===== src/rtl/cpu_pkg.sv =====
// Shared CPU core definitions: datapath widths, operand-select encodings
// and the ALU control opcodes used by the EX stage and the ALU.
package cpu_pkg;

  localparam int XLEN    = 32;
  localparam int RADDR_W = 5;
  localparam int CTRL_W  = 5;

  typedef enum logic [1:0] {
    A_SEL_RS1  = 2'd0,
    A_SEL_PC   = 2'd1,
    A_SEL_ZERO = 2'd2,
    A_SEL_RSVD = 2'd3
  } a_sel_e;

  typedef enum logic {
    B_SEL_RS2 = 1'b0,
    B_SEL_IMM = 1'b1
  } b_sel_e;

  localparam logic [CTRL_W-1:0] ALU_ADD  = 5'b00000;
  localparam logic [CTRL_W-1:0] ALU_SUB  = 5'b00001;
  localparam logic [CTRL_W-1:0] ALU_AND  = 5'b00010;
  localparam logic [CTRL_W-1:0] ALU_OR   = 5'b00011;
  localparam logic [CTRL_W-1:0] ALU_XOR  = 5'b00100;
  localparam logic [CTRL_W-1:0] ALU_SLL  = 5'b00101;
  localparam logic [CTRL_W-1:0] ALU_SRL  = 5'b00110;
  localparam logic [CTRL_W-1:0] ALU_SRA  = 5'b00111;
  localparam logic [CTRL_W-1:0] ALU_SLT  = 5'b01000;
  localparam logic [CTRL_W-1:0] ALU_SLTU = 5'b01001;

endpackage


===== src/rtl/fwd_mux.sv =====
// Single-source forward resolver: picks EX/MEM, then MEM/WB, then the
// captured register-file data for one source operand. x0 is never forwarded.
module fwd_mux #(
  parameter int XLEN    = 32,
  parameter int RADDR_W = 5
) (
  input  logic [RADDR_W-1:0] i_addr,
  input  logic [XLEN-1:0]    i_cap_data,
  input  logic               i_exmem_we,
  input  logic [RADDR_W-1:0] i_exmem_rd,
  input  logic [XLEN-1:0]    i_exmem_data,
  input  logic               i_memwb_we,
  input  logic [RADDR_W-1:0] i_memwb_rd,
  input  logic [XLEN-1:0]    i_memwb_data,
  output logic [XLEN-1:0]    o_data,
  output logic               o_memwb_hit
);

  logic w_src_nz;
  logic w_exmem_hit;
  logic w_memwb_hit;

  assign w_src_nz    = (i_addr != {RADDR_W{1'b0}});
  assign w_exmem_hit = i_exmem_we & (i_exmem_rd == i_addr) & w_src_nz;
  assign w_memwb_hit = i_memwb_we & (i_memwb_rd == i_addr) & w_src_nz;
  assign o_memwb_hit = w_memwb_hit;

  // Youngest producer wins.
  always_comb begin
    o_data = i_cap_data;
    if (w_exmem_hit) begin
      o_data = i_exmem_data;
    end else if (w_memwb_hit) begin
      o_data = i_memwb_data;
    end else begin
      o_data = i_cap_data;
    end
  end

endmodule


===== src/rtl/ex_operand_stage.sv =====
// ID/EX pipeline register with EX-stage operand forwarding and ALU source
// select. Forwarding is combinational from the registered slot and live buses.
module ex_operand_stage #(
  parameter int XLEN    = cpu_pkg::XLEN,
  parameter int RADDR_W = cpu_pkg::RADDR_W,
  parameter int CTRL_W  = cpu_pkg::CTRL_W
) (
  input  logic               clk,
  input  logic               rst,
  input  logic               id_valid,
  input  logic [XLEN-1:0]    id_pc,
  input  logic [RADDR_W-1:0] id_rs1_addr,
  input  logic [RADDR_W-1:0] id_rs2_addr,
  input  logic [XLEN-1:0]    id_rs1_data,
  input  logic [XLEN-1:0]    id_rs2_data,
  input  logic [XLEN-1:0]    id_imm,
  input  logic [RADDR_W-1:0] id_rd_addr,
  input  logic               id_reg_write,
  input  logic [CTRL_W-1:0]  id_alu_ctrl,
  input  logic [1:0]         id_a_sel,
  input  logic               id_b_sel,
  input  logic               stall,
  input  logic               flush,
  input  logic               exmem_reg_write,
  input  logic [RADDR_W-1:0] exmem_rd_addr,
  input  logic [XLEN-1:0]    exmem_result,
  input  logic               memwb_reg_write,
  input  logic [RADDR_W-1:0] memwb_rd_addr,
  input  logic [XLEN-1:0]    memwb_result,
  output logic [XLEN-1:0]    alu_a,
  output logic [XLEN-1:0]    alu_b,
  output logic [CTRL_W-1:0]  alu_ctrl,
  output logic [XLEN-1:0]    ex_store_data,
  output logic [XLEN-1:0]    ex_pc,
  output logic [RADDR_W-1:0] ex_rd_addr,
  output logic               ex_reg_write,
  output logic               ex_valid
);

  import cpu_pkg::*;

  logic               r_valid;
  logic [XLEN-1:0]    r_pc;
  logic [RADDR_W-1:0] r_rs1_addr;
  logic [RADDR_W-1:0] r_rs2_addr;
  logic [XLEN-1:0]    r_rs1_data;
  logic [XLEN-1:0]    r_rs2_data;
  logic [XLEN-1:0]    r_imm;
  logic [RADDR_W-1:0] r_rd_addr;
  logic               r_reg_write;
  logic [CTRL_W-1:0]  r_alu_ctrl;
  a_sel_e             r_a_sel;
  b_sel_e             r_b_sel;

  logic [XLEN-1:0]    w_fwd_rs1;
  logic [XLEN-1:0]    w_fwd_rs2;
  logic               w_rs1_memwb_hit;
  logic               w_rs2_memwb_hit;
  logic [XLEN-1:0]    w_alu_a;
  logic [XLEN-1:0]    w_alu_b;

  // Slot update: flush still loads ID fields but kills valid/reg_write.
  // A stalled slot absorbs MEM/WB writebacks so they survive retirement.
  always_ff @(posedge clk) begin
    if (rst) begin
      r_valid     <= 1'b0;
      r_pc        <= {XLEN{1'b0}};
      r_rs1_addr  <= {RADDR_W{1'b0}};
      r_rs2_addr  <= {RADDR_W{1'b0}};
      r_rs1_data  <= {XLEN{1'b0}};
      r_rs2_data  <= {XLEN{1'b0}};
      r_imm       <= {XLEN{1'b0}};
      r_rd_addr   <= {RADDR_W{1'b0}};
      r_reg_write <= 1'b0;
      r_alu_ctrl  <= {CTRL_W{1'b0}};
      r_a_sel     <= A_SEL_RS1;
      r_b_sel     <= B_SEL_RS2;
    end else if (flush || !stall) begin
      r_valid     <= id_valid & ~flush;
      r_pc        <= id_pc;
      r_rs1_addr  <= id_rs1_addr;
      r_rs2_addr  <= id_rs2_addr;
      r_rs1_data  <= id_rs1_data;
      r_rs2_data  <= id_rs2_data;
      r_imm       <= id_imm;
      r_rd_addr   <= id_rd_addr;
      r_reg_write <= id_reg_write & id_valid & ~flush;
      r_alu_ctrl  <= id_alu_ctrl;
      r_a_sel     <= a_sel_e'(id_a_sel);
      r_b_sel     <= b_sel_e'(id_b_sel);
    end else begin
      if (w_rs1_memwb_hit) begin
        r_rs1_data <= memwb_result;
      end
      if (w_rs2_memwb_hit) begin
        r_rs2_data <= memwb_result;
      end
    end
  end

  fwd_mux #(.XLEN(XLEN), .RADDR_W(RADDR_W)) u_fwd_rs1 (
    .i_addr       (r_rs1_addr),
    .i_cap_data   (r_rs1_data),
    .i_exmem_we   (exmem_reg_write),
    .i_exmem_rd   (exmem_rd_addr),
    .i_exmem_data (exmem_result),
    .i_memwb_we   (memwb_reg_write),
    .i_memwb_rd   (memwb_rd_addr),
    .i_memwb_data (memwb_result),
    .o_data       (w_fwd_rs1),
    .o_memwb_hit  (w_rs1_memwb_hit)
  );

  fwd_mux #(.XLEN(XLEN), .RADDR_W(RADDR_W)) u_fwd_rs2 (
    .i_addr       (r_rs2_addr),
    .i_cap_data   (r_rs2_data),
    .i_exmem_we   (exmem_reg_write),
    .i_exmem_rd   (exmem_rd_addr),
    .i_exmem_data (exmem_result),
    .i_memwb_we   (memwb_reg_write),
    .i_memwb_rd   (memwb_rd_addr),
    .i_memwb_data (memwb_result),
    .o_data       (w_fwd_rs2),
    .o_memwb_hit  (w_rs2_memwb_hit)
  );

  // Operand A source; the reserved encoding reads as zero.
  always_comb begin
    w_alu_a = {XLEN{1'b0}};
    case (r_a_sel)
      A_SEL_RS1:  w_alu_a = w_fwd_rs1;
      A_SEL_PC:   w_alu_a = r_pc;
      A_SEL_ZERO: w_alu_a = {XLEN{1'b0}};
      default:    w_alu_a = {XLEN{1'b0}};
    endcase
  end

  // Operand B source.
  always_comb begin
    w_alu_b = w_fwd_rs2;
    if (r_b_sel == B_SEL_IMM) begin
      w_alu_b = r_imm;
    end else begin
      w_alu_b = w_fwd_rs2;
    end
  end

  assign alu_a         = w_alu_a;
  assign alu_b         = w_alu_b;
  assign alu_ctrl      = r_alu_ctrl;
  assign ex_store_data = w_fwd_rs2;
  assign ex_pc         = r_pc;
  assign ex_rd_addr    = r_rd_addr;
  assign ex_reg_write  = r_reg_write & r_valid;
  assign ex_valid      = r_valid;

endmodule


===== config.mk =====
export PLATFORM = ihp-sg13g2
export DESIGN_NAME = ex_operand_stage
export DESIGN_NICKNAME = d
export VERILOG_FILES = /design/src/rtl/cpu_pkg.sv /design/src/rtl/fwd_mux.sv /design/src/rtl/ex_operand_stage.sv
export SDC_FILE = /design/constraint.sdc
export NUM_CORES = 1
export LEC_CHECK = 0
export BUFFER_PORTS_ARGS = -buffer_cell sg13g2_buf_2
export CAP_MARGIN = 10
export CORE_MARGIN = 35
export CORE_UTILIZATION = 52
export CTS_CLUSTER_SIZE = 4
export DETAILED_ROUTE_END_ITERATION = 10
export PLACE_DENSITY = 0.83
export SLEW_MARGIN = 30
export SYNTH_ARGS = -nofsm -noshare
export SYNTH_HDL_FRONTEND = slang
export SYNTH_SLANG_ARGS = --single-unit

===== constraint.sdc =====
create_clock -name clk -period 1.8 [get_ports clk]
set_clock_uncertainty 0.2 [all_clocks]
set_input_delay 0.36 -clock clk [delete_from_list [all_inputs] [get_ports clk]]
set_output_delay 0.36 -clock clk [all_outputs]
set_load 0.1 [all_outputs]

==> run summary, run 1 <==
Die Width: 247 µm
Initial Utilization: 53.2%
sequential element share of the synthesized area: 45.8%
Post-CTS Setup Inserts: 50
synth unique cells: 27
H-Tree Depth: 5
# rows: 46
area fraction of the dominant cell type after synthesis: 45.8%
top post-synthesis cells by count: 208 x nand2_1, 184 x a21oi_1, 160 x o21ai_1
Post-synth top flop: dfrbpq_1
Root Buffer: buf_8
gpl congestion: 0.602
dpl hpwl: 58200 µm
top cell type by total area after synthesis: dfrbpq_1
synthesized instance count: 1117
top-level I/O count: 373
stopping stage: clock tree synthesis
PortBufs: 372
total clock sinks: 153
run-stopping error: [ERROR DPL-0033] detailed placement checks failed during check placement.
synth top area cells: dfrbpq_1 46%, a21oi_1 10%, nand2_1 9.2%, o21ai_1 8.9%, a22oi_1 4.3%
CTS Hold Buffers Added: 110
Inst Count DP: 1866
Clock Path Buffers: 3
Post-CTS Resized: 81
status: did not finish
CTS Buf Count: 49
synthesized area: 16400 µm²
Avg Synthesized Cell Area: 14.7 µm²
most frequent cell after synthesis: nand2_1
Ys Warns: 1
Seq cells post-synth: 153
Die Span Y: 247 µm
## cell families after synthesis
group / share of synthesized area [%]
buffers and inverters: 9.98
flip-flops: 45.8
multiplexers: 3.55
AND/OR/NAND/NOR: 12.7
AO/OA/AOI/OAI: 26.3
XOR/XNOR: 1.68
other: 0.0443
## stage by stage
stage	util, %	cell area (µm²)	TNS, ns	worst slack [ns]
2_1_floorplan	-	17500	-46.19	-0.542
3_3_place_gp	85.6	26400	-36.93	-0.511
3_5_place_dp	85.6	26400	-41.06	-0.554
==> run 2, diff against run 1 <==
--- a/config.mk
+++ b/config.mk
@@ -8,10 +8,9 @@
 export BUFFER_PORTS_ARGS = -buffer_cell sg13g2_buf_2
 export CAP_MARGIN = 10
 export CORE_MARGIN = 35
-export CORE_UTILIZATION = 52
-export CTS_CLUSTER_SIZE = 4
+export CORE_UTILIZATION = 40
 export DETAILED_ROUTE_END_ITERATION = 10
-export PLACE_DENSITY = 0.83
+export PLACE_DENSITY_LB_ADDON = 0.15
 export SLEW_MARGIN = 30
 export SYNTH_ARGS = -nofsm -noshare
 export SYNTH_HDL_FRONTEND = slang
==> run 2 against run 1 <==
  * Synthesized cell count did not move
  * The flow now finishes, with violations (max-fanout violations, negative setup slack)
  * Synthesized area unchanged
==> run summary, run 2 <==
synth top area cells: dfrbpq_1 46%, a21oi_1 10%, nand2_1 9.2%, o21ai_1 8.9%, a22oi_1 4.3%
maximum VDD drop: 10300 µV
worst hold path class: input pin to register
Die Span Y: 272 µm (+10%)
Rel. slew slack: 87.4%
Die Width: 272 µm (+10%)
Fmax: 397 MHz
most common cell after layout, fill and taps aside: buf_2
Seq cells post-synth: 153 (unchanged)
Slew Limit Fails: 0
total routed wirelength: 72800 µm
Levels on crit path: 10
die area: 74200 µm²
DP Area: 26500 µm² (+0.36%)
Critical-path top delay cell: dfrbpq_2
largest net degree at the start of global routing: 17
setup TNS: -59.24 ns
CP endpoint kind: output port
DRC errors left: 0
tap cells: 0
most frequent cells in the layout: 360 x buf_2, 223 x buf_1, 208 x nand2_1, 160 x o21ai_1, 154 x a21oi_1
grt Metal4 use: 0.773%
top post-synthesis cells by count: 208 x nand2_1, 184 x a21oi_1, 160 x o21ai_1
gpl congestion: 0.620 (+3.0%)
synth unique cells: 27 (unchanged)
Cell Chain, Critical Path: buf_2, nor4_2, a221oi_1, and2_2, buf_8, buf_16, buf_16, a221oi_1, o21ai_1, buf_16
fin nets: 2354
H-Tree Depth: 5 (unchanged)
Cell Pwr Density: 384 nW/µm²
CP required: 1.24 ns
TritonRoute pass-1 iters: 5
via count normalized by instance count: 5.89
# rows: 52 (+13%)
Crit Path Class: register to output port
CTS Buf Count: 49 (unchanged)
sequential element share of the synthesized area: 45.8% (unchanged)
Worst Setup Start Kind: register
CTS tree: built
most frequent cell after synthesis: nand2_1
Root Buffer: buf_8
initial antenna violation count: 0
synthesized area: 16400 µm² (unchanged)
overall via count from detail_route: 12500
R2R depth: 10
failing checks: max-fanout violations, negative setup slack
Ys Warns: 1 (unchanged)
Max stage delay on crit path: 0.20 ns
fin crit share: 140%
# diodes: 0
synthesized instance count: 1117 (unchanged)
DP Worst Slack: -0.611 ns (-0.0573 ns)
top cell type by total area after synthesis: dfrbpq_1
CP Max Fanout: 8
Metal2 Usage GRT: 29.5%
Core Box Area: 39700 µm²
initial DRC count: 996
Global Route Usage Sum: 12.0%
Post-synth top flop: dfrbpq_1
Initial Utilization: 41.2% (-12 points)
total clock sinks: 153 (unchanged)
max-fanout violation count: 1
Worst path top cell family by delay: compound AO/OA/AOI/OAI gates
RSZ-0062 raised after global routing: true
share of post-route cells with drive strength above 1: 29.7%
Avg Synthesized Cell Area: 14.7 µm² (unchanged)
PortBufs: 372 (unchanged)
first-pass GRT wire length: 98400 µm
critical path's most frequent cell: buf_16
grt Metal3 use: 19.0%
status: complete, but fails checks
top-level I/O count: 373 (unchanged)
final instance area: 31700 µm²
worst slew pin tran: 0.316 ns
Hold Path Depth: 3
Layout Area Growth over Synthesis: 93.5%
number of global-route vias before repair: 12200
Final WS setup: -0.716 ns
GR peak layer: Metal2
Clock transition at path regs: 0.03 ns
WP buf/inv: 5
Fin. Hold Viols: 0
Clk Latency, worst-skew pair: 0.37 ns
antenna-violating nets left: 0
Arr. time, crit path: 1.96 ns
Period minus WS final: 2.52 ns
Overflow after GRT: 0
area fraction of the dominant cell type after synthesis: 45.8% (unchanged)
Clock Path Buffers: 3 (unchanged)
dpl hpwl: 55000 µm (-5.5%)
max-cap violations: 0
wire per inst: 34.2 µm
final setup vio count: 96
Final Hold Slack: 0.0364 ns
leak pwr: 0.910 µW
-- run 2: cell counts after synthesis --
No cell type changed its count.
-- run 2: layout make-up --
| type | count | area, µm² |
|---|---|---|
| clock inverter | 7 | 38.1 |
| clock buffer | 49 | 1500 |
| fill | 1493 | 8030 |
| timing repair buffer | 904 | 13500 |
| sequential | 153 | 7510 |
| tie | 153 | 1110 |
| inverter | 101 | 550 |
| multi-input combinational | 759 | 7460 |
-- run 2: final timing paths --
| kind | from | end | slack, ns |
|---|---|---|---|
| min reg2reg | ex_rd_addr[0]$_SDFFE_PP0P_ | ex_rd_addr[0]$_SDFFE_PP0P_ | 0.09 |
| max reg2reg | r_rs2_addr[1]$_SDFFE_PP0P_ | r_rs2_data[21]$_SDFF_PP0_ | 0.06 |
| max | r_rs2_addr[1]$_SDFFE_PP0P_ | alu_b[18] | -0.72 |
| min | id_rs1_data[0] | r_rs1_data[0]$_SDFF_PP0_ | 0.04 |
-- run 2: logic make-up after synthesis --
kind of cell,share of synthesized area (%)
simple gates,12.7
other cells,0.0443
mux,3.55
xor+xnor,1.68
buf+inv,9.98
compound gates,26.3
flops,45.8
-- run 2: worst min-delay path: stages --
cell	delay, ns
buf_2	0.05
o21ai_1	0.08
a21oi_1	0.04
-- run 2: timing repair --
action,4_1_cts,5_1_grt
endpoints found under the hold margin,138,7
hold buffers,140,7
pin swaps,34,79
setup buffers,30,38
gates resized for setup,48,54
setup endpoints to repair,107,101
-- run 2: metrics by stage --
step                      utilization [%]  power (µW)  cells
after floorplan                         -        6340   1269
after global placement               66.6        7880   1856
after detailed placement             66.6        7920   1856
after CTS                            77.5       12100   2081
after global routing                 79.8       12500   2126
final                                79.8       12200   2126
-- run 2: layer usage --
metal	vias up	routed length [µm]
Metal1	5865	-
Metal2	5952	35700
Metal3	696	31300
Metal4	13	5670
Metal5	-	65
-- run 2: power breakdown --
group	switching, µW	internal (µW)
Sequential	87.8	4840
Clock	1240	2650
Combinational	1820	1520
(Power assumes the default switching activity.)
==> run 3, diff against run 2 <==
--- a/config.mk
+++ b/config.mk
@@ -14,4 +14,5 @@
 export SLEW_MARGIN = 30
 export SYNTH_ARGS = -nofsm -noshare
 export SYNTH_HDL_FRONTEND = slang
+export SYNTH_HIERARCHICAL = 1
 export SYNTH_SLANG_ARGS = --single-unit
==> run 3 against run 2 <==
  * The flow still finishes with violations (max-fanout violations, negative setup slack)
  * Core utilization shrank 7.2 points
  * Power increased by 0.58%
  * Sequential power about the same
  * Sequential share of layout area shrank 0.97 points
  * Synthesized area up 13%
  * Routed wire length down 8.6%
  * Critical path depth unchanged
  * First-iteration DRC count is 45% lower
  * Count of clock-buffer cells in the layout stayed put
  * Cell count is 7.4% lower
  * Critical path type unchanged
  * Largest cell class unchanged
==> run summary, run 3 <==
synth unique cells: 29 (+7.4%)
initial DRC count: 550 (-45%)
Overflow after GRT: 0 (unchanged)
Layout Area Growth over Synthesis: 78.5%
Initial Utilization: 40.7% (-0.56 points)
total clock sinks: 153 (unchanged)
most frequent cells in the layout: 331 x buf_2, 153 x tiehi, 144 x dfrbpq_1, 143 x dlygate4sd3_1, 134 x buf_16
overall via count from detail_route: 10700 (-15%)
Clk Latency, worst-skew pair: 0.37 ns (about the same)
largest net degree at the start of global routing: 17 (unchanged)
synth top area cells: dfrbpq_1 40%, mux2_1 15%, a21oi_1 7.9%, a21oi_2 6.7%, nand2_2 5.2%
first-pass GRT wire length: 92300 µm (-6.2%)
CTS tree: built
CP endpoint kind: output port
Final WS setup: -0.702 ns (+0.0139 ns)
sequential element share of the synthesized area: 40.5% (-5.3 points)
Clock transition at path regs: 0.03 ns (about the same)
antenna-violating nets left: 0 (unchanged)
DP Area: 27600 µm² (+4.2%)
Cell Pwr Density: 370 nW/µm² (-3.6%)
via count normalized by instance count: 5.44 (-7.7%)
Seq cells post-synth: 153 (unchanged)
Fmax: 400 MHz (+0.56%)
Final Instance Count excl. Fillers: 1968 (-7.4%)
Core Box Area: 45500 µm² (+15%)
PortBufs: 372 (unchanged)
Slew Limit Fails: 0 (unchanged)
Global Route Usage Sum: 10.3% (-1.8 points)
Critical-path top delay cell: nor4_2
status: complete, but fails checks
gpl congestion: 0.600 (-3.2%)
max-fanout violation count: 1 (unchanged)
number of global-route vias before repair: 11200 (-8.2%)
die area: 81300 µm² (+9.6%)
total routed wirelength: 66500 µm (-8.6%)
DRC errors left: 0 (unchanged)
Ys Warns: 5 (+4)
final setup vio count: 96 (unchanged)
RSZ-0062 raised after global routing: true
leak pwr: 1.21 µW (+33%)
# diodes: 0 (unchanged)
Avg Synthesized Cell Area: 17.3 µm² (+18%)
Max stage delay on crit path: 0.20 ns (about the same)
Inst Count DP: 1734 (-6.6%)
# rows: 56 (+7.7%)
maximum VDD drop: 7080 µV (-31%)
critical path's most frequent cell: buf_16
worst slew pin tran: 0.270 ns (-0.0461 ns)
Post-synth top flop: dfrbpq_1
Final Util: 72.6% (-7.2 points)
TritonRoute pass-1 iters: 4 (-1)
failing checks: max-fanout violations, negative setup slack
fin crit share: 139% (-0.77 points)
share of post-route cells with drive strength above 1: 43.8% (+14 points)
Hold Path Depth: 3 (unchanged)
top cell type by total area after synthesis: dfrbpq_1
CP Max Fanout: 8 (unchanged)
H-Tree Depth: 5 (unchanged)
R2R depth: 11 (+1)
Cell Chain, Critical Path: nand2b_1, nand4_1, nor4_2, buf_2, buf_16, buf_16, mux2_1, mux2_2, mux2_2, buf_16
Clock Path Buffers: 3 (unchanged)
top-level I/O count: 373 (unchanged)
tap cells: 0 (unchanged)
DP Worst Slack: -0.549 ns (+0.0620 ns)
fin nets: 2196 (-6.7%)
wire per inst: 33.8 µm (-1.3%)
CTS Buf Count: 49 (unchanged)
Rel. slew slack: 89.2% (+1.8 points)
dpl hpwl: 52200 µm (-5.1%)
worst hold path class: input pin to register
synthesized instance count: 1071 (-4.1%)
Final Power: 12200 µW (+0.58%)
CP required: 1.24 ns (about the same)
most common cell after layout, fill and taps aside: buf_2
most frequent cell after synthesis: a21oi_1
Crit Path Class: register to output port
initial antenna violation count: 0 (unchanged)
Fin. Hold Viols: 0 (unchanged)
synthesized area: 18500 µm² (+13%)
Die Width: 285 µm (+4.7%)
top post-synthesis cells by count: 162 x a21oi_1, 154 x mux2_1, 153 x dfrbpq_1
Arr. time, crit path: 1.94 ns (-0.02 ns)
area fraction of the dominant cell type after synthesis: 40.5% (-5.3 points)
max-cap violations: 0 (unchanged)
Root Buffer: buf_8
Worst Setup Start Kind: register
Period minus WS final: 2.50 ns (-0.0139 ns)
Die Span Y: 285 µm (+4.7%)
final instance area: 33100 µm² (+4.3%)
## run 3: changes by cell type in the layout (fill, tap and decap cells not counted), sizes merged, moves of 44 or more
cell	delta
buf	-118
o21ai	-96
inv	-100
nand2b	+44
a21oi	+64
a22oi	-64
mux2	+128
nor2b	+63
## run 3: layout make-up
cell class / count / area, µm²
fill: 1902 / 12500
sequential: 153 / 7510
timing repair buffer: 782 / 13100
clock buffer: 49 / 1500
multi-input combinational: 823 / 9800
clock inverter: 7 / 38.1
tie: 153 / 1110
inverter: 1 / 7.26
## run 3: metrics by stage
step	TNS [ns]	hold slack, ns
after global placement	-45.77	0.0784
after detailed placement	-46.32	0.0835
final	-58.26	0.0224
after floorplan	-40.59	0.0750
after global routing	-69.37	0.000105
after CTS	-56.66	0.000325
## run 3: path summary, 6_finish.rpt
check	from	to	slack, ns
max	r_rs2_addr[4]$_SDFFE_PP0P_	alu_b[12]	-0.70
min	id_rs1_data[14]	r_rs1_data[14]$_SDFFE_PP0P_	0.02
max reg2reg	r_rs2_addr[4]$_SDFFE_PP0P_	r_rs2_data[15]$_SDFFE_PP0P_	0.10
min reg2reg	alu_ctrl[2]$_SDFFE_PP0P_	alu_ctrl[2]$_SDFFE_PP0P_	0.09
## run 3: routing by layer
metal / share of wire [%] / wire length (µm) / track usage [%] / vias to the layer above
Metal5: 0 / 0 / 0 / -
Metal4: 2.6 / 1700 / 0.309 / 0
Metal3: 44 / 28900 / 16.4 / 245
Metal2: 54 / 35800 / 25.3 / 5018
Metal1: - / - / - / 5444
## run 3: where the power goes
part           total [µW]  switching, µW  internal (µW)
Clock                3920           1270           2650
Sequential           4940           99.3           4840
Combinational        3370           1730           1640
Total               12200           3100           9120
## run 3: cell families after synthesis
logic type             Yosys count  share of synthesized area (%)
AND/OR/NAND/NOR                336                           16.5
AO/OA/AOI/OAI                  313                           17.9
multiplexers                   160                           15.7
flip-flops                     153                           40.5
buffers and inverters           94                           8.23
XOR/XNOR                        14                           1.10
other                            1                         0.0392
## run 3: critical path, delay by kind of cell (launching register included)
kind / cells / cell delay, ns
muxes: 3 / 0.50
buffers and inverters: 4 / 0.44
and+or+nand+nor: 3 / 0.44
DFF: 1 / 0.19
## run 3: repair_timing
item,4_1_cts,5_1_grt
hold endpoints to repair,138,2
pin swaps,14,14
endpoints found under the setup margin,96,99
setup buffers,23,35
hold buffers,142,2
gates resized for setup,109,67
